The PDK used here is ASAP7 with modified .lib files: the timing, capacitance and power values were changed, while the .lef, .gds and wire RC files are unchanged. All results below are for the modified .lib, and differ from what the original PDK gives.

**config.mk**
```make
export PLATFORM = asap7
export DESIGN_NAME = bcd_serial_add_ctrl_flat
export DESIGN_NICKNAME = d
export VERILOG_FILES = /design/src/rtl/bcd_pkg.sv /design/src/rtl/bcd_serial_add_ctrl_if.sv /design/src/rtl/bcd_digit_slice.sv /design/src/rtl/bcd_serial_add_ctrl.sv /design/src/flat_wrapper.sv
export SDC_FILE = /design/constraint.sdc
export NUM_CORES = 1
export LEC_CHECK = 0
export ABC_AREA = 1
export BUFFER_PORTS_ARGS = -buffer_cell BUFx2_ASAP7_75t_R
export CAP_MARGIN = 20
export CELL_PAD_IN_SITES_DETAIL_PLACEMENT = 1
export CELL_PAD_IN_SITES_GLOBAL_PLACEMENT = 1
export CORE_UTILIZATION = 40
export CORNER = WC
export CTS_CLUSTER_DIAMETER = 5
export CTS_CLUSTER_SIZE = 10
export DETAILED_ROUTE_END_ITERATION = 12
export MAX_ROUTING_LAYER = M5
export PLACE_DENSITY = 0.84
export REMOVE_ABC_BUFFERS = 1
export SETUP_SLACK_MARGIN = 5.0
export SYNTH_ARGS = -nofsm -noshare
export SYNTH_HDL_FRONTEND = slang
export SYNTH_SLANG_ARGS = --single-unit
export WC_NLDM_LIB_FILES = /design/modified/asap7sc7p5t_AO_RVT_SS_nldm_211120.lib /design/modified/asap7sc7p5t_INVBUF_RVT_SS_nldm_220122.lib /design/modified/asap7sc7p5t_OA_RVT_SS_nldm_211120.lib /design/modified/asap7sc7p5t_SIMPLE_RVT_SS_nldm_211120.lib /design/modified/asap7sc7p5t_SEQ_RVT_SS_nldm_220123.lib
```
**constraint.sdc**
```tcl
# times in ps, capacitances in fF
create_clock -name clk -period 440 [get_ports clk]
set_input_delay 88 -clock clk [delete_from_list [all_inputs] [get_ports clk]]
set_output_delay 88 -clock clk [all_outputs]
set_load 3 [all_outputs]
```
**src/rtl/bcd_pkg.sv**
```systemverilog
// Shared definitions for the serial BCD adder: FSM encoding and decimal constants.
package bcd_pkg;

  typedef enum logic [1:0] {
    IDLE = 2'd0,
    ADD  = 2'd1,
    DONE = 2'd2
  } state_t;

  localparam logic [3:0] BCD_MAX  = 4'd9;
  localparam logic [3:0] BCD_CORR = 4'd6;

  function automatic logic is_bcd_digit(input logic [3:0] digit);
    return digit <= BCD_MAX;
  endfunction

endpackage

```
**src/rtl/bcd_serial_add_ctrl_if.sv**
```systemverilog
// Host-side handshake and operand/result bus for the serial BCD adder.
interface bcd_serial_add_ctrl_if #(
  parameter int DIGITS = 4
);

  logic                  start;
  logic [4*DIGITS-1:0]   a;
  logic [4*DIGITS-1:0]   b;
  logic                  cin;
  logic                  busy;
  logic                  done;
  logic [4*DIGITS-1:0]   sum;
  logic                  cout;
  logic                  err;

  modport master (
    output start, a, b, cin,
    input  busy, done, sum, cout, err
  );

  modport slave (
    input  start, a, b, cin,
    output busy, done, sum, cout, err
  );

endinterface

```
**src/rtl/bcd_digit_slice.sv**
```systemverilog
// Combinational single-digit BCD adder: binary add, then +6 correction when the raw sum exceeds 9.
module bcd_digit_slice
  import bcd_pkg::*;
(
  input  logic [3:0] a,
  input  logic [3:0] b,
  input  logic       ci,
  output logic [3:0] d,
  output logic       co
);

  logic [4:0] raw;

  always_comb begin
    raw = {1'b0, a} + {1'b0, b} + {4'b0, ci};
    d   = raw[3:0];
    co  = 1'b0;
    // Raw sums 10..19 wrap into the next decade; the +6 skips the six unused codes.
    if (raw > {1'b0, BCD_MAX}) begin
      d  = raw[3:0] + BCD_CORR;
      co = 1'b1;
    end
  end

endmodule

```
**src/rtl/bcd_serial_add_ctrl.sv**
```systemverilog
// Multi-digit packed-BCD adder reusing one digit slice, LSD first, with start/busy/done handshake.
module bcd_serial_add_ctrl
  import bcd_pkg::*;
#(
  parameter int DIGITS = 4
) (
  input  logic                  clk,
  input  logic                  rst_n,
  bcd_serial_add_ctrl_if.slave  bus
);

  localparam int W  = 4 * DIGITS;
  localparam int CW = (DIGITS > 1) ? $clog2(DIGITS) : 1;

  state_t          state;
  state_t          next_state;
  logic [W-1:0]    a_sh;
  logic [W-1:0]    b_sh;
  logic [W-1:0]    sum_sh;
  logic [W+3:0]    sum_ins;
  logic            carry;
  logic            cout_r;
  logic            err_r;
  logic [CW-1:0]   cnt;
  logic            last_digit;
  logic            operands_ok;
  logic [3:0]      slice_d;
  logic            slice_co;

  bcd_digit_slice u_slice (
    .a  (a_sh[3:0]),
    .b  (b_sh[3:0]),
    .ci (carry),
    .d  (slice_d),
    .co (slice_co)
  );

  assign last_digit = (cnt == CW'(DIGITS - 1));
  assign sum_ins    = {slice_d, sum_sh};

  always_comb begin
    operands_ok = 1'b1;
    for (int i = 0; i < DIGITS; i++) begin
      if (!is_bcd_digit(bus.a[4*i +: 4]) || !is_bcd_digit(bus.b[4*i +: 4])) begin
        operands_ok = 1'b0;
      end
    end
  end

  always_ff @(posedge clk) begin
    if (!rst_n) begin
      state <= IDLE;
    end else begin
      state <= next_state;
    end
  end

  always_comb begin
    next_state = state;
    case (state)
      IDLE: if (bus.start) next_state = operands_ok ? ADD : DONE;
      ADD:  if (last_digit) next_state = DONE;
      DONE: next_state = IDLE;
      default: next_state = IDLE;
    endcase
  end

  always_comb begin
    bus.busy = (state == ADD);
    bus.done = (state == DONE);
  end

  // An invalid operand skips ADD entirely, so the zeroed sum loaded here is the final result.
  always_ff @(posedge clk) begin
    if (!rst_n) begin
      a_sh   <= '0;
      b_sh   <= '0;
      sum_sh <= '0;
      carry  <= 1'b0;
      cout_r <= 1'b0;
      err_r  <= 1'b0;
      cnt    <= '0;
    end else begin
      case (state)
        IDLE: begin
          if (bus.start) begin
            a_sh   <= bus.a;
            b_sh   <= bus.b;
            sum_sh <= '0;
            carry  <= bus.cin;
            cout_r <= 1'b0;
            err_r  <= ~operands_ok;
            cnt    <= '0;
          end
        end
        ADD: begin
          a_sh   <= a_sh >> 4;
          b_sh   <= b_sh >> 4;
          sum_sh <= sum_ins[W+3:4];
          carry  <= slice_co;
          if (last_digit) begin
            cout_r <= slice_co;
          end else begin
            cnt <= cnt + 1'b1;
          end
        end
        default: ;
      endcase
    end
  end

  assign bus.sum  = sum_sh;
  assign bus.cout = cout_r;
  assign bus.err  = err_r;

endmodule

```
**src/flat_wrapper.sv**
```systemverilog
// flat-port wrapper written by rule: the top's interface ports become plain ports
module bcd_serial_add_ctrl_flat import bcd_pkg::*;
#(
  parameter int DIGITS = 4
)
  (clk, rst_n, bus_start, bus_a, bus_b, bus_cin, bus_busy, bus_done, bus_sum, bus_cout, bus_err);
  bcd_serial_add_ctrl_if #(.DIGITS(DIGITS)) bus_i ();
  input  logic clk;
  input  logic rst_n;
  input wire logic [$bits(bus_i.start)-1:0] bus_start;
  input wire logic [$bits(bus_i.a)-1:0] bus_a;
  input wire logic [$bits(bus_i.b)-1:0] bus_b;
  input wire logic [$bits(bus_i.cin)-1:0] bus_cin;
  output wire logic [$bits(bus_i.busy)-1:0] bus_busy;
  output wire logic [$bits(bus_i.done)-1:0] bus_done;
  output wire logic [$bits(bus_i.sum)-1:0] bus_sum;
  output wire logic [$bits(bus_i.cout)-1:0] bus_cout;
  output wire logic [$bits(bus_i.err)-1:0] bus_err;
  assign bus_i.start = bus_start;
  assign bus_i.a = bus_a;
  assign bus_i.b = bus_b;
  assign bus_i.cin = bus_cin;
  assign bus_busy = bus_i.busy;
  assign bus_done = bus_i.done;
  assign bus_sum = bus_i.sum;
  assign bus_cout = bus_i.cout;
  assign bus_err = bus_i.err;
  bcd_serial_add_ctrl #(.DIGITS(DIGITS)) u_core (.clk(clk), .rst_n(rst_n), .bus(bus_i));
endmodule
```
**asap7_excerpts/config.mk**
```make
# Some lines of asap7/config.mk
# The design's config.mk overrides what is set with ?=.
export DONT_USE_CELLS          = *x1p*_ASAP7* *xp*_ASAP7*
export DONT_USE_CELLS          += SDF* ICG*
export IO_PLACER_H             ?= M4
export IO_PLACER_V             ?= M5
export PLACE_DENSITY ?= 0.60
export MIN_ROUTING_LAYER       ?= M2
export MIN_CLK_ROUTING_LAYER   ?= M4
export MAX_ROUTING_LAYER       ?= M7
```
**asap7_excerpts/tech.lef**
```lef
# Some lines of asap7/lef/asap7_tech_1x_201209.lef
LAYER M2
  TYPE ROUTING ;
  DIRECTION HORIZONTAL ;
  WIDTH 0.018 ;
  PITCH 0.045 0.036 ;
END M2
LAYER M3
  TYPE ROUTING ;
  DIRECTION VERTICAL ;
  PITCH 0.036 ;
  WIDTH 0.018 ;
END M3
LAYER M4
  TYPE ROUTING ;
  DIRECTION HORIZONTAL ;
  PITCH 0.048 ;
  WIDTH 0.024 ;
END M4
LAYER M5
  TYPE ROUTING ;
  DIRECTION VERTICAL ;
  PITCH 0.048 ;
  WIDTH 0.024 ;
END M5
LAYER M6
  TYPE ROUTING ;
  DIRECTION HORIZONTAL ;
  PITCH 0.064 ;
  WIDTH 0.032 ;
END M6
LAYER M7
  TYPE ROUTING ;
  DIRECTION VERTICAL ;
  PITCH 0.064 ;
  WIDTH 0.032 ;
  TYPE ROUTING ;
  DIRECTION VERTICAL ;
END M7
# Some lines of asap7/lef/asap7sc7p5t_28_R_1x_220121a.lef
SITE asap7sc7p5t
  CLASS CORE ;
  SIZE 0.054 BY 0.270 ;
END asap7sc7p5t
```
**asap7_excerpts/setRC.tcl**
```tcl
# Some lines of asap7/setRC.tcl
# Resistance in kohm and capacitance in fF, per um of wire. Final timing uses extracted values instead.
set_layer_rc -layer M2 -resistance 4.62311E-02 -capacitance 1.84542E-01
set_layer_rc -layer M3 -resistance 3.63251E-02 -capacitance 1.53955E-01
set_layer_rc -layer M4 -resistance 2.03083E-02 -capacitance 1.89434E-01
set_layer_rc -layer M5 -resistance 1.93005E-02 -capacitance 1.71593E-01
set_layer_rc -layer M6 -resistance 1.18619E-02 -capacitance 1.76146E-01
set_layer_rc -layer M7 -resistance 1.25311E-02 -capacitance 1.47030E-01
set_wire_rc -signal -resistance 3.23151E-02 -capacitance 1.73323E-01
set_wire_rc -clock -resistance 5.13971E-02 -capacitance 1.44549E-01
```
**asap7_excerpts/modified/cells.lib**
```liberty
/* modified .lib (not the original values) */
/* An excerpt, not the whole library; the values are the modified ones that the flow read. Cells:
   for some kinds of gate, the type with the most total area after synthesis (run 1). It also covers
   part of the worst setup path after synthesis (run 1). Delay tables are given for some arcs of
   that path, cut to the rows and columns near its slews and loads. Where several tables fit an
   arc's edges, the slowest sets its delay; tables that set no delay on this path are left out. The
   other tables are samples, cut to their first index points. All files have the units and
   conditions of the first. Everything else is left out. */
/* /design/modified/asap7sc7p5t_AO_RVT_SS_nldm_211120.lib (modified) */
library (asap7sc7p5t_AO_RVT_SS_nldm_211120) {
  delay_model : table_lookup;
  capacitive_load_unit (1,ff);
  leakage_power_unit : "1pW";
  time_unit : "1ps";
  voltage_unit : "1V";
  nom_voltage : 0.63;
  lu_table_template (delay_template_7x7_x1) {
    variable_1 : input_net_transition;
    variable_2 : total_output_net_capacitance;
  }
  power_lut_template (power_template_7x7_x1) {
    variable_1 : input_transition_time;
    variable_2 : total_output_net_capacitance;
  }
  cell (AO221x1_ASAP7_75t_R) {
    area : 0.1458;
    pin (Y) {
      direction : output;
      function : "(A1 * A2) + (B1 * B2) + (C)";
      timing () {
        related_pin : "C";
        timing_sense : positive_unate;
        timing_type : combinational;
        when : "(A1 * !A2 * !B1 * !B2)";
        cell_rise (delay_template_7x7_x1) {
          index_1 ("10, 20, 40");
          index_2 ("0.72, 1.44, 2.88");
          values ( \
            "14.3316, 17.0433, 22.1657", \
            "16.291, 19.0145, 24.0845", \
            "19.9718, 22.6983, 27.7704" \
          );
        }
      }
    }
    pin (A1) {
      direction : input;
      capacitance : 0.502728;
    }
    pin (A2) {
      direction : input;
      capacitance : 0.465368;
    }
    pin (B1) {
      direction : input;
      capacitance : 0.556204;
    }
    pin (B2) {
      direction : input;
      capacitance : 0.51872;
    }
    pin (C) {
      direction : input;
      capacitance : 0.515079;
    }
  }
  cell (AOI211x1_ASAP7_75t_R) {
    area : 0.17496;
    leakage_power () {
      value : 3993.65;
    }
    pin (Y) {
      direction : output;
      function : "(!A1 * !B * !C) + (!A2 * !B * !C)";
      internal_power () {
        related_pin : "C";
        when : "(!A1 * !A2 * !B)";
        rise_power (power_template_7x7_x1) {
          index_1 ("5, 10");
          index_2 ("0.72, 1.44, 2.88");
          values ( \
            "0.12089, 0.122185, 0.123132", \
            "0.118373, 0.119818, 0.121532" \
          );
        }
      }
    }
    pin (A1) {
      direction : input;
      capacitance : 0.874841;
    }
    pin (A2) {
      direction : input;
      capacitance : 0.969291;
    }
    pin (B) {
      direction : input;
      capacitance : 0.943133;
    }
    pin (C) {
      direction : input;
      capacitance : 1.04007;
    }
  }
}
/* /design/modified/asap7sc7p5t_INVBUF_RVT_SS_nldm_220122.lib (modified) */
library (asap7sc7p5t_INVBUF_RVT_SS_nldm_211120) {
  lu_table_template (delay_template_7x7_x1) {
    variable_1 : input_net_transition;
    variable_2 : total_output_net_capacitance;
  }
  power_lut_template (power_template_7x7_x1) {
    variable_1 : input_transition_time;
    variable_2 : total_output_net_capacitance;
  }
  cell (BUFx2_ASAP7_75t_R) {
    area : 0.0729;
    leakage_power () {
      value : 3413.48;
    }
    pin (Y) {
      direction : output;
      function : "A";
      timing () {
        related_pin : "A";
        timing_sense : positive_unate;
        timing_type : combinational;
        cell_rise (delay_template_7x7_x1) {
          index_1 ("5, 10, 20");
          index_2 ("1.44, 2.88, 5.76");
          values ( \
            "23.1867, 28.2196, 37.3971", \
            "24.989, 30.0443, 39.1275", \
            "28.4021, 33.4119, 42.5979" \
          );
        }
      }
    }
    pin (A) {
      direction : input;
      capacitance : 0.54702;
    }
  }
  cell (INVx1_ASAP7_75t_R) {
    area : 0.04374;
    leakage_power () {
      value : 1492.1;
    }
    pin (Y) {
      direction : output;
      function : "!A";
      timing () {
        related_pin : "A";
        timing_sense : negative_unate;
        timing_type : combinational;
        cell_rise (delay_template_7x7_x1) {
          index_1 ("80, 160");
          index_2 ("1.44, 2.88, 5.76");
          values ( \
            "27.3611, 37.9422, 53.6093", \
            "36.3744, 51.1591, 73.1278" \
          );
        }
      }
      internal_power () {
        related_pin : "A";
        rise_power (power_template_7x7_x1) {
          index_1 ("5, 10");
          index_2 ("0.72, 1.44, 2.88");
          values ( \
            "0.0834142, 0.0847019, 0.0856173", \
            "0.0810297, 0.0828652, 0.0839442" \
          );
        }
      }
    }
    pin (A) {
      direction : input;
      capacitance : 0.723457;
    }
  }
}
/* /design/modified/asap7sc7p5t_OA_RVT_SS_nldm_211120.lib (modified) */
library (asap7sc7p5t_OA_RVT_SS_nldm_211120) {
  lu_table_template (delay_template_7x7_x1) {
    variable_1 : input_net_transition;
    variable_2 : total_output_net_capacitance;
  }
  cell (OA21x2_ASAP7_75t_R) {
    area : 0.10206;
    leakage_power () {
      value : 4741.79;
    }
    pin (Y) {
      direction : output;
      function : "(A1 * B) + (A2 * B)";
      timing () {
        related_pin : "A2";
        timing_sense : positive_unate;
        timing_type : combinational;
        cell_rise (delay_template_7x7_x1) {
          index_1 ("40, 80");
          index_2 ("1.44, 2.88");
          values ( \
            "34.6327, 39.4955", \
            "42.9339, 47.8838" \
          );
        }
      }
    }
    pin (A1) {
      direction : input;
      capacitance : 0.513005;
    }
    pin (A2) {
      direction : input;
      capacitance : 0.542924;
    }
    pin (B) {
      direction : input;
      capacitance : 0.531608;
    }
  }
}
/* /design/modified/asap7sc7p5t_SIMPLE_RVT_SS_nldm_211120.lib (modified) */
library (asap7sc7p5t_SIMPLE_RVT_SS_nldm_211120) {
  lu_table_template (delay_template_7x7_x1) {
    variable_1 : input_net_transition;
    variable_2 : total_output_net_capacitance;
  }
  cell (AND2x2_ASAP7_75t_R) {
    area : 0.08748;
    leakage_power () {
      value : 3523.2;
    }
    pin (Y) {
      direction : output;
      function : "(A * B)";
      timing () {
        related_pin : "B";
        timing_sense : positive_unate;
        timing_type : combinational;
        cell_rise (delay_template_7x7_x1) {
          index_1 ("5, 10, 20");
          index_2 ("1.44, 2.88");
          values ( \
            "22.9576, 27.6187", \
            "24.3066, 28.9659", \
            "26.9472, 31.5937" \
          );
        }
      }
    }
    pin (A) {
      direction : input;
      capacitance : 0.492246;
    }
    pin (B) {
      direction : input;
      capacitance : 0.539427;
    }
  }
  cell (FAx1_ASAP7_75t_R) {
    area : 0.20412;
    leakage_power () {
      value : 7587.54;
    }
    pin (CON) {
      direction : output;
      function : "(!A * !B) + (!A * !CI) + (!B * !CI)";
      timing () {
        related_pin : "A";
        timing_sense : negative_unate;
        timing_type : combinational;
        when : "(B * !CI)";
        cell_rise (delay_template_7x7_x1) {
          index_1 ("20, 40");
          index_2 ("1.44, 2.88, 5.76");
          values ( \
            "36.1711, 51.6615, 82.5793", \
            "40.6838, 56.2061, 87.229" \
          );
        }
      }
    }
    pin (SN) {
      direction : output;
      function : "(A * B * !CI) + (A * !B * CI) + (!A * B * CI) + (!A * !B * !CI)";
    }
    pin (A) {
      direction : input;
      capacitance : 2.10177;
    }
    pin (B) {
      direction : input;
      capacitance : 2.29971;
    }
    pin (CI) {
      direction : input;
      capacitance : 1.74512;
    }
  }
  cell (NAND2x1_ASAP7_75t_R) {
    area : 0.08748;
    leakage_power () {
      value : 1988.8;
    }
    pin (Y) {
      direction : output;
      function : "(!A) + (!B)";
      timing () {
        related_pin : "A";
        timing_sense : negative_unate;
        timing_type : combinational;
        cell_rise (delay_template_7x7_x1) {
          index_1 ("5, 10");
          index_2 ("0.72, 1.44");
          values ( \
            "13.1337, 17.2982", \
            "14.5763, 18.7766" \
          );
        }
      }
    }
    pin (A) {
      direction : input;
      capacitance : 1.06363;
    }
    pin (B) {
      direction : input;
      capacitance : 1.06311;
    }
  }
  cell (NOR2x1_ASAP7_75t_R) {
    area : 0.08748;
    leakage_power () {
      value : 2326.35;
    }
    pin (Y) {
      direction : output;
      function : "(!A * !B)";
      timing () {
        related_pin : "B";
        timing_sense : negative_unate;
        timing_type : combinational;
        cell_rise (delay_template_7x7_x1) {
          index_1 ("5, 10, 20");
          index_2 ("0.72, 1.44, 2.88");
          values ( \
            "7.31334, 10.1605, 15.7001", \
            "8.09736, 10.9573, 16.5413", \
            "9.90828, 12.7483, 18.3727" \
          );
        }
      }
    }
    pin (A) {
      direction : input;
      capacitance : 1.05303;
    }
    pin (B) {
      direction : input;
      capacitance : 1.07033;
    }
  }
  cell (XOR2x2_ASAP7_75t_R) {
    area : 0.16038;
    leakage_power () {
      value : 5793.09;
    }
    pin (Y) {
      direction : output;
      function : "(A * !B) + (!A * B)";
      timing () {
        related_pin : "A";
        timing_sense : positive_unate;
        timing_type : combinational;
        when : "!B";
        cell_rise (delay_template_7x7_x1) {
          index_1 ("5, 10");
          index_2 ("1.44, 2.88, 5.76");
          values ( \
            "17.4942, 20.7277, 26.299", \
            "18.2656, 21.4922, 27.0596" \
          );
        }
      }
    }
    pin (A) {
      direction : input;
      capacitance : 1.18616;
    }
    pin (B) {
      direction : input;
      capacitance : 1.26162;
    }
  }
}
/* /design/modified/asap7sc7p5t_SEQ_RVT_SS_nldm_220123.lib (modified) */
library (asap7sc7p5t_SEQ_RVT_SS_nldm_220123) {
  lu_table_template (delay_template_7x7) {
    variable_1 : input_net_transition;
    variable_2 : total_output_net_capacitance;
  }
  power_lut_template (passive_power_template_7x1) {
    variable_1 : input_transition_time;
  }
  cell (DFFHQNx1_ASAP7_75t_R) {
    area : 0.2916;
    leakage_power () {
      value : 5226.08;
    }
    pin (QN) {
      direction : output;
      function : "IQN";
      timing () {
        related_pin : "CLK";
        timing_sense : non_unate;
        timing_type : rising_edge;
        cell_rise (delay_template_7x7) {
          index_1 ("5, 10, 20");
          index_2 ("0.72, 1.44, 2.88");
          values ( \
            "65.4488, 72.708, 84.5945", \
            "67.1655, 74.4197, 86.3118", \
            "70.6617, 77.9112, 89.7988" \
          );
        }
      }
    }
    pin (CLK) {
      direction : input;
      capacitance : 0.455571;
      internal_power () {
        when : "(!D * !QN)";
        fall_power (passive_power_template_7x1) {
          index_1 ("5, 10");
          values ( \
            "0.397146, 0.395295" \
          );
        }
      }
    }
    pin (D) {
      direction : input;
      capacitance : 0.535221;
    }
    ff (IQN,IQNN) {
      clocked_on : "CLK";
      next_state : "!D";
    }
  }
}
```
The following results are with the modified .lib, not the original.
Cells and area after synthesis (run 1), for the excerpt's cell types
cells by type
  cell type                      number  area (um2)
  DFFHQNx1                       55      16.038
  AOI211x1                       21      3.674
  INVx1                          64      2.799
  OA21x2                         26      2.654
  AND2x2                         19      1.662
  NOR2x1                         19      1.662
  BUFx2                          11      0.802
  FAx1                           3       0.612
  NAND2x1                        5       0.437
  XOR2x2                         2       0.321
  AO221x1                        1       0.146
  types not in the excerpt (20)  103     11.577
  all cells                      329     42.384

Worst setup path after synthesis (run 1), arc by arc
No wires, ideal clock.

launch
  path type = register to register
  clock arrival at the launching flip-flop = 0.0 ps

arc by arc
  cell type  arc        edges         input transition (ps)  load (fF)  cell delay (ps)
  DFFHQNx1   CLK to QN  rise to rise  0.0                    1.33       69.9
  INVx1      A to Y     rise to fall  35.5                   2.10       19.6
  FAx1       A to CON   fall to rise  21.8                   1.73       39.7
  OA21x2     A2 to Y    rise to rise  68.1                   0.51       37.3
  AO221x1    C to Y     rise to rise  12.3                   0.53       14.1
  OA21x2     B to Y     rise to rise  10.5                   1.74       29.0
  FAx1       CI to SN   rise to fall  18.9                   3.66       125.6
  INVx1      A to Y     fall to rise  99.6                   3.12       42.6
  AO21x1     A2 to Y    rise to rise  52.3                   0.54       19.0
  AND2x2     B to Y     rise to rise  9.9                    1.17       23.4
  AOI21x1    A1 to Y    rise to fall  14.4                   1.07       8.3
  NOR2x1     B to Y     fall to rise  10.0                   0.54       7.4

at the end point
  arrival = 435.9 ps
  required time = 413.1 ps
  slack = -22.7 ps

The following results are with the modified .lib, not the original.
==> reports/metrics.cfg, run 1 <==
[power_and_ir_drop]
clock_power_share = 0.238
finalPower_mw = 0.213
sw_frac_of_total = 0.337
p_int_mw = 0.140
power.switching_mw = 0.0718
peakVddDrop_uv = 1730
seq_power_share = 0.531
combPwrFrac = 0.231
p_per_area_mw_per_mm2 = 4440
power.leakage_nw = 1100

[synth]
yosysSeqAreaShare = 0.378
syn_inst = 329
yosysWarningCount = 1
syn_area_um2 = 42.4
yosysUniqueCellTypes = 31
synth-seq-cells = 55
synth.avg_cell_area_um2 = 0.129

[worst_hold_path]
hold_path_depth = 3
hold_path_class = input port to register
min-delay-start = bus_cin
holdPathEnd = u_core.carry

[sta]
final-setup-viol-count = 0
fin_ws_ps = 5.99
rsz0062_at_grt = yes
totalNegativeSetupSlack_ps = 0
worstMarginPinSlew_ps = 213
finalHoldViolations = 0
fin_crit_sh = 0.986
slew_headroom = 0.333
min_period_ps = 434
drv_slew = 0
fin_worst_skew_ps = 9.95
fmax_mhz = 2300

[drt]
viasPerCell = 6.26
wl_m3_um = 388
drtPass1Iterations = 3
wl_m2_um = 333
vias = 2843
highest_layer = M5
m4_length_um = 47
drt-total-wl_um = 786
ant_nets = 0
drc_errors = 0
drt_iter0_drc = 52
routedWlPerCell_um = 1.73

[finish]
syn2layout_area_growth_pct = 13.1
layout.cells.non_filler = 454
post_route_cells_drive_above_1_share = 0.355
diodes = 0
final_nets = 418
utilization = 0.468

[clocking]
clock_path_buffers = 2
clk_root_buffer_cell = BUFx2
clock_sinks = 55
insertion_delay_ps = 86
htreeDepth = 2
numCtsBuffers = 5
clk_pin_slew_ps = 74
holdBufCountCts = 0
cts_tree = done

[placed_design]
place_congestion = 0.598
place_ws_ps = -14.7
dp_hpwl_um = 589
port_buffers = 55
place_inst = 443

[global_routing]
grt_max_degree = 37
grt_pass1_wl_um = 1330
gr-usage-all-layers = 0.0867
grt_pass1_vias = 3020
overflow = 0

[critical_path]
cp-start-kind = register
path_class = register to register
end_kind = register
r2r_slack_ps = 6
reg2reg_from = u_core.carry
cp.arrival_ps = 499
reg2regPathDepth = 11
cp.required_ps = 505
cp_max_fo = 3
timing.rr.end = u_core.bus.sum[13]

[outcome]
status = completed

[floorplanning]
start_util = 0.414
pin_count = 56
core_area_um2 = 102
num_rows = 37
dieArea_um2 = 151
die_w_um = 12.3
die_h_um = 12.3

[job]
cap_violations = 0

## Yosys cell counts (all sizes together)
library cell,count,area share
XOR2,2,0.0076
INV,67,0.071
FA,3,0.014
AO32,20,0.055
AOI21,21,0.058
XNOR2,1,0.0038
AO221,1,0.0034
DFFHQN,55,0.38
BUF,22,0.051
AOI211,21,0.087
AOI22,1,0.0034
NAND2,5,0.010
OA211,1,0.0028
OAI22,1,0.0034
NOR2,21,0.046
AO211,2,0.011
AO21,32,0.066
AND2,23,0.053
OAI21,1,0.0028
NOR3,2,0.0076
AND3,1,0.0021
OA21,26,0.063
## per-layer routing
metal,vias up,global-route usage
M4,17,0.0186
M5,0,0.0154
M3,105,0.142
M6,0,-
M7,-,-
M1,1189,-
M2,1532,0.146
## worst max-delay path by stage
stage	startpoint	to	cells past startpoint
after detailed placement	u_core.carry	u_core.bus.sum[14]	9
after floorplan	u_core.carry	u_core.bus.sum[13]	11
after global placement	u_core.carry	u_core.bus.sum[14]	9
after CTS	u_core.carry	u_core.bus.sum[13]	11
final	u_core.carry	u_core.bus.sum[13]	11
after global routing	u_core.carry	u_core.bus.sum[13]	11
## power groups by stage
stage | registers [mW] | logic, mW | clock network, mW
2_1_floorplan | 0.117 | 0.0375 | 0
3_3_place_gp | 0.117 | 0.0476 | 0
3_5_place_dp | 0.117 | 0.0485 | 0
4_1_cts | 0.113 | 0.0494 | 0.0518
5_1_grt | 0.114 | 0.0523 | 0.0547
6_report | 0.113 | 0.0493 | 0.0506
## area by class of cell
cell class / count / area (µm²)
clock inverter: 2 / 0.131
fill: 685 / 54.6
tap: 74 / 2.16
sequential: 55 / 16.0
clock buffer: 6 / 0.539
multi-input combinational: 185 / 21.2
timing repair buffer: 65 / 4.83
inverter: 67 / 3.03
## critical path: stages, from the launching register on
cell	delay, ps
DFFHQNx1	92
INVx1	19
FAx1	46
OA21x2	41
AO221x1	15
OA21x2	30
FAx1	73
INVx1	37
AO21x1	19
AND2x2	23
AOI21x1	9
NOR2x1	8
## logic make-up (layout without fill, tap and decap cells)
kind of cell               after synthesis  after routing  synth area share
xor gates and xnor gates                 3              3            0.0114
buffers and inverters                   89            140             0.122
DFF                                     55             55             0.378
AOI/OAI and AO/OA                      127            127             0.355
and+or+nand+nor                         52             52             0.119
adders and majority gates                3              3            0.0144
## registers in the layout (all words and copies together) (netlist names)
register,flops
u_core.b_sh,16
u_core.bus.err,1
u_core.state,2
u_core.cnt,2
u_core.bus.sum,16
u_core.bus.cout,1
u_core.carry,1
u_core.a_sh,16
## repair_timing
item | CTS | global route
gates resized for setup | 0 | 1
setup endpoints to repair | 5 | 5
setup buffers | 4 | 0
pin swaps | 3 | 1
## stage by stage
step	instance area [µm²]	hold slack [ps]
finish	47.9	11.0
global route	47.9	3.38
CTS	47.9	9.28
detailed placement	47.0	69.7
global placement	47.0	69.5
floorplan	40.2	67.3
## layout by cell type (no fill, tap or decap), drive strengths merged, types with 20 or more instances in the layout
master / Yosys / layout
OA21: 26 / 26
AOI211: 21 / 21
DFFHQN: 55 / 55
AO32: 20 / 20
AND2: 23 / 23
NOR2: 21 / 21
AOI21: 21 / 21
BUF: 22 / 71
INV: 67 / 69
AO21: 32 / 32
Note: power is estimated with default switching activity, not from simulation.
==> inputs of run 2 (changes only) <==
ABC_AREA = 0   (was 1)
The following results are with the modified .lib, not the original.
==> run 2 against run 1 <==
Net effect: the flow now finishes with violations (setup timing); global-route usage is 0.31 points higher; final area increased by 0.94%; clock-buffer cell count increased by 1; utilization fell by 3.8 points; register-to-register slack lost 16 ps; sequential cell count unchanged; die area up 7.1%; area after synthesis increased by 8.5%; maximum frequency decreased by 3.6%; synthesized cell count grew 13%; critical endpoint is now u_core.bus.sum[15]; largest cell class unchanged.
==> reports/metrics.cfg, run 2 <==
[floorplanning]
core_area_um2 = 113
die_w_um = 12.7
dieArea_um2 = 162
pin_count = 56
start_util = 0.408
die_h_um = 12.7
num_rows = 39

[global_routing]
grt_pass1_vias = 3155
grt_max_degree = 29
grt_pass1_wl_um = 1480
overflow = 0
gr-usage-all-layers = 0.0898

[sta]
min_period_ps = 450
hold_ws_ps = 17.4
finalHoldViolations = 0
fin_ws_ps = -10.4
fmax_mhz = 2220
fin_worst_skew_ps = 4.74
totalNegativeSetupSlack_ps = -12.6
worstMarginPinSlew_ps = 162
final-setup-viol-count = 2
rsz0062_at_grt = yes
drv_slew = 0
fin_crit_sh = 1.02
slew_headroom = 0.494

[critical_path]
cp-start-kind = register
slowest_delay_ps = 97
cpMaxStageDelayCell = FAx1
cp.arrival_ps = 515
cp_cell_sequence = INVx1 -> FAx1 -> MAJx2 -> MAJx2 -> FAx1 -> INVx1 -> AND5x1 -> OA21x2 -> OR3x1
end_kind = register
reg2reg_from = u_core.carry
cp.required_ps = 505
path_class = register to register
crit_path_start = u_core.carry
cp_max_fo = 5

[drt]
wl_m3_um = 458
m4_length_um = 67
drt-total-wl_um = 920
drtPass1Iterations = 4
drt_iter0_drc = 79
highest_layer = M5
routedWlPerCell_um = 1.93
vias = 3221
viasPerCell = 6.75
ant_nets = 0
drc_errors = 0
wl_m2_um = 371

[synth]
synth_flop_cell = DFFHQNx1
syn_inst = 371
yosysSeqAreaShare = 0.349
yosysUniqueCellTypes = 32
synth.most_common_cell = INVx1
netlist.top_cell.by_area = DFFHQNx1
synth-seq-cells = 55
syn_area_um2 = 46.0
synth_top_area_share = 0.349
yosysWarningCount = 1
yosys-top-cells-area = DFFHQNx1, BUFx6f, OA21x2
synth.avg_cell_area_um2 = 0.124
async_reset_ff_frac = 0
synth_common_cells = INVx1, DFFHQNx1, OA21x2

[job]
cap_violations = 0

[placed_design]
port_buffers = 55
dp_hpwl_um = 675
place_congestion = 0.556

[finish]
final_cell_mix = BUFx2, INVx1, DFFHQNx1, OA21x2, AND3x1
fillCellCount = 761
syn2layout_area_growth_pct = 5.23
diodes = 0
post_route_cells_drive_above_1_share = 0.439
final_nets = 437
layout_commonest_cell = BUFx2

[clocking]
numCtsBuffers = 5
clk_pin_slew_ps = 43
clock_path_buffers = 2
clock_sinks = 55
cts_tree = done
clk_root_buffer_cell = BUFx4
insertion_delay_ps = 82
htreeDepth = 2

[worst_hold_path]
hold_path_class = input port to register
min-delay-start = bus_b[12]

[outcome]
status = finished, violations left
violations = setup timing

[power_and_ir_drop]
p_per_area_mw_per_mm2 = 4470
peakVddDrop_uv = 1700
power.leakage_nw = 1080

[run 2: worst max-delay path, delay by kind of cell, from the launching register on]
family | cells | cell delay (ps)
buffers and inverters | 2 | 44
flip-flops | 1 | 85
adder cells (fa/ha/maj) | 4 | 209
AND/OR/NAND/NOR | 2 | 68
AO/OA/AOI/OAI | 1 | 28
[run 2: final cells by class]
class / count / area, µm² / share of cell area
multi-input cells: 201 / 21.0 / 0.434
flip-flops and latches: 55 / 16.1 / 0.332
repair buffers: 76 / 5.69 / 0.118
inverters: 59 / 2.64 / 0.0546
well taps: 78 / 2.27 / 0.0470
clock buffers: 7 / 0.656 / 0.0136
clock inverters: 1 / 0.0583 / 0.00121
[run 2: logic make-up after synthesis]
logic type	Yosys count	synth area share
adders and majority gates	5	0.0190
DFF	55	0.349
xor gates and xnor gates	4	0.0140
buffers and inverters	115	0.194
AOI/OAI and AO/OA	98	0.240
and+or+nand+nor	94	0.184
[run 2: what timing repair did]
action,CTS,global route
pin swaps,5,3
resized for setup,0,0
hold buffers,0,0
hold endpoints to repair,0,0
endpoints found under the setup margin,5,5
setup buffers,5,3
[run 2: metal layers]
layer  up-vias  GRT usage
M4          23     0.0212
M7           -          -
M3         149      0.143
M2        1760      0.155
M6           0          -
M1        1289          -
M5           0     0.0154
[run 2: power by group]
group | leakage (nW) | switching, mW | internal, mW
logic | 816 | 0.0292 | 0.0213
clock network | 19.8 | 0.0369 | 0.0161
registers | 247 | 0.00329 | 0.108
[run 2: final timing paths]
kind	cells past startpoint	slack, ps	to
worst max-delay path	9	-10	u_core.bus.sum[15]
worst min-delay path	3	17	u_core.b_sh[12]
worst max register to register	9	-10	u_core.bus.sum[15]
worst min register to register	3	76	u_core.b_sh[13]
[run 2: stage by stage]
stage	instance area, µm²	worst slack [ps]	power [mW]	cells	util
2_1_floorplan	39.7	-96.9	0.152	315	-
3_3_place_gp	47.0	3.53	0.165	461	0.418
5_1_grt	48.4	-31.5	0.223	477	0.430
6_report	48.4	-10.4	0.216	477	0.430
3_5_place_dp	47.0	-17.7	0.166	461	0.418
4_1_cts	48.2	-15.5	0.216	474	0.428
==> inputs of run 3 (changes only) <==
TNS_END_PERCENT = 5   (was not set)
The following results are with the modified .lib, not the original.
==> run 3 against run 2 <==
Net effect: the run still ends with setup timing unresolved; via count down 0.50%; worst setup slack got worse by 0.61 ps; utilization is 0.19 points lower; clock-buffer cell count unchanged; clock power is essentially flat; final cell count fell by 0.63%; maximum frequency shrank 0.14%; sequential cell count unchanged; largest cell class unchanged; highest routed layer unchanged.
==> reports/metrics.cfg, run 3 (synthesis results as in run 2) <==
[outcome]
status = finished, violations left
violations = setup timing

[finish]
syn2layout_area_growth_pct = 4.76
fillCellCount = 761
diodes = 0
post_route_cells_drive_above_1_share = 0.434
layout_commonest_cell = BUFx2
final_nets = 434
seq_area_um2 = 16.1
final_cell_mix = BUFx2, INVx1, DFFHQNx1, OA21x2, AND3x1
multiInputGateArea_um2 = 21.0

[global_routing]
grt_pass1_wl_um = 1480
grt_max_degree = 29
gr-usage-all-layers = 0.0897
grt_pass1_vias = 3154
overflow = 0

[sta]
fin_ws_ps = -11.0
min_period_ps = 451
fmax_mhz = 2220
slew_headroom = 0.492
finalHoldViolations = 0
drv_slew = 0
final-setup-viol-count = 2
hold_ws_ps = 17.5
fin_crit_sh = 1.03
fin_worst_skew_ps = 4.94
worstMarginPinSlew_ps = 163
rsz0062_at_grt = yes

[critical_path]
cp_max_fo = 5
cp-start-kind = register
cp.arrival_ps = 516
reg2reg_from = u_core.carry
end_kind = register
crit_path_start = u_core.carry
cp.required_ps = 505
path_class = register to register

[drt]
drtPass1Iterations = 4
viasPerCell = 6.76
drt-total-wl_um = 914
drt_iter0_drc = 86
routedWlPerCell_um = 1.93
ant_nets = 0
drc_errors = 0
vias = 3205

[clocking]
clock_sinks = 55
cts_resized = 0
holdBufCountCts = 0
clk_pin_slew_ps = 42
insertion_delay_ps = 82
htreeDepth = 2
cts_tree = done
clock_path_buffers = 2
clk_root_buffer_cell = BUFx4
numCtsBuffers = 5

[power_and_ir_drop]
clock_power_share = 0.245
sw_frac_of_total = 0.320
combPwrFrac = 0.236
power.leakage_nw = 1080
seq_power_share = 0.519
p_per_area_mw_per_mm2 = 4480
peakVddDrop_uv = 1740
p_int_mw = 0.145
finalPower_mw = 0.216
power.switching_mw = 0.0690

[placed_design]
port_buffers = 55
place_congestion = 0.556
dp_hpwl_um = 675

[floorplanning]
num_rows = 39
die_h_um = 12.7
core_area_um2 = 113
pin_count = 56
start_util = 0.408
die_w_um = 12.7
dieArea_um2 = 162

[job]
cap_violations = 0

[worst_hold_path]
hold_path_class = input port to register
min-delay-start = bus_b[12]

[run 3: final timing paths]
check             slack (ps)  depth (start not counted)                  to
setup / recovery         -11                          9  u_core.bus.sum[15]
hold / removal            17                          3     u_core.b_sh[12]
setup reg to reg         -11                          9  u_core.bus.sum[15]
hold reg to reg           76                          3     u_core.a_sh[15]
[run 3: power groups by stage]
stage	combinational (mW)	clock, mW	sequential (mW)
floorplan	0.0353	0	0.117
global placement	0.0484	0	0.117
detailed placement	0.0495	0	0.117
CTS	0.0508	0.0536	0.112
global route	0.0535	0.0569	0.112
finish	0.0509	0.0528	0.112
[run 3: per-stage QoR]
stage	setup TNS [ps]	util	setup WS, ps	instance area (µm²)	instances
2_1_floorplan	-4048	-	-96.9	39.7	315
3_3_place_gp	0	0.418	3.53	47.0	461
3_5_place_dp	-25.7	0.418	-17.7	47.0	461
4_1_cts	-19.2	0.427	-15.5	48.1	473
5_1_grt	-57.1	0.428	-29.3	48.2	474
6_report	-11.2	0.428	-11.0	48.2	474
[run 3: routing by layer]
layer  wire length (µm)  GRT usage  share of wire
M6                    0          -              0
M5                   20     0.0154          0.022
M4                   60     0.0212          0.066
M3                  456      0.143           0.50
M2                  376      0.155           0.41
M7                    0          -              0
[run 3: final cells by class]
cell class | instances | share of cell area
Sequential cell | 55 | 0.333
Tap cell | 78 | 0.0472
Inverter | 59 | 0.0548
Clock buffer | 7 | 0.0136
Timing Repair Buffer | 73 | 0.114
Clock inverter | 1 | 0.00121
Multi-Input combinational cell | 201 | 0.436
[run 3: worst max-delay path: stages (launching register included)]
cell	delay, ps
DFFHQNx1	85
INVx1	23
FAx1	32
MAJx2	43
MAJx2	39
FAx1	96
INVx1	22
AND5x1	51
OA21x2	28
OR3x1	16
[run 3: repair_timing]
item,4_1_cts,5_1_grt
setup endpoints to repair,5,5
setup buffers,4,1
pin swaps,5,2
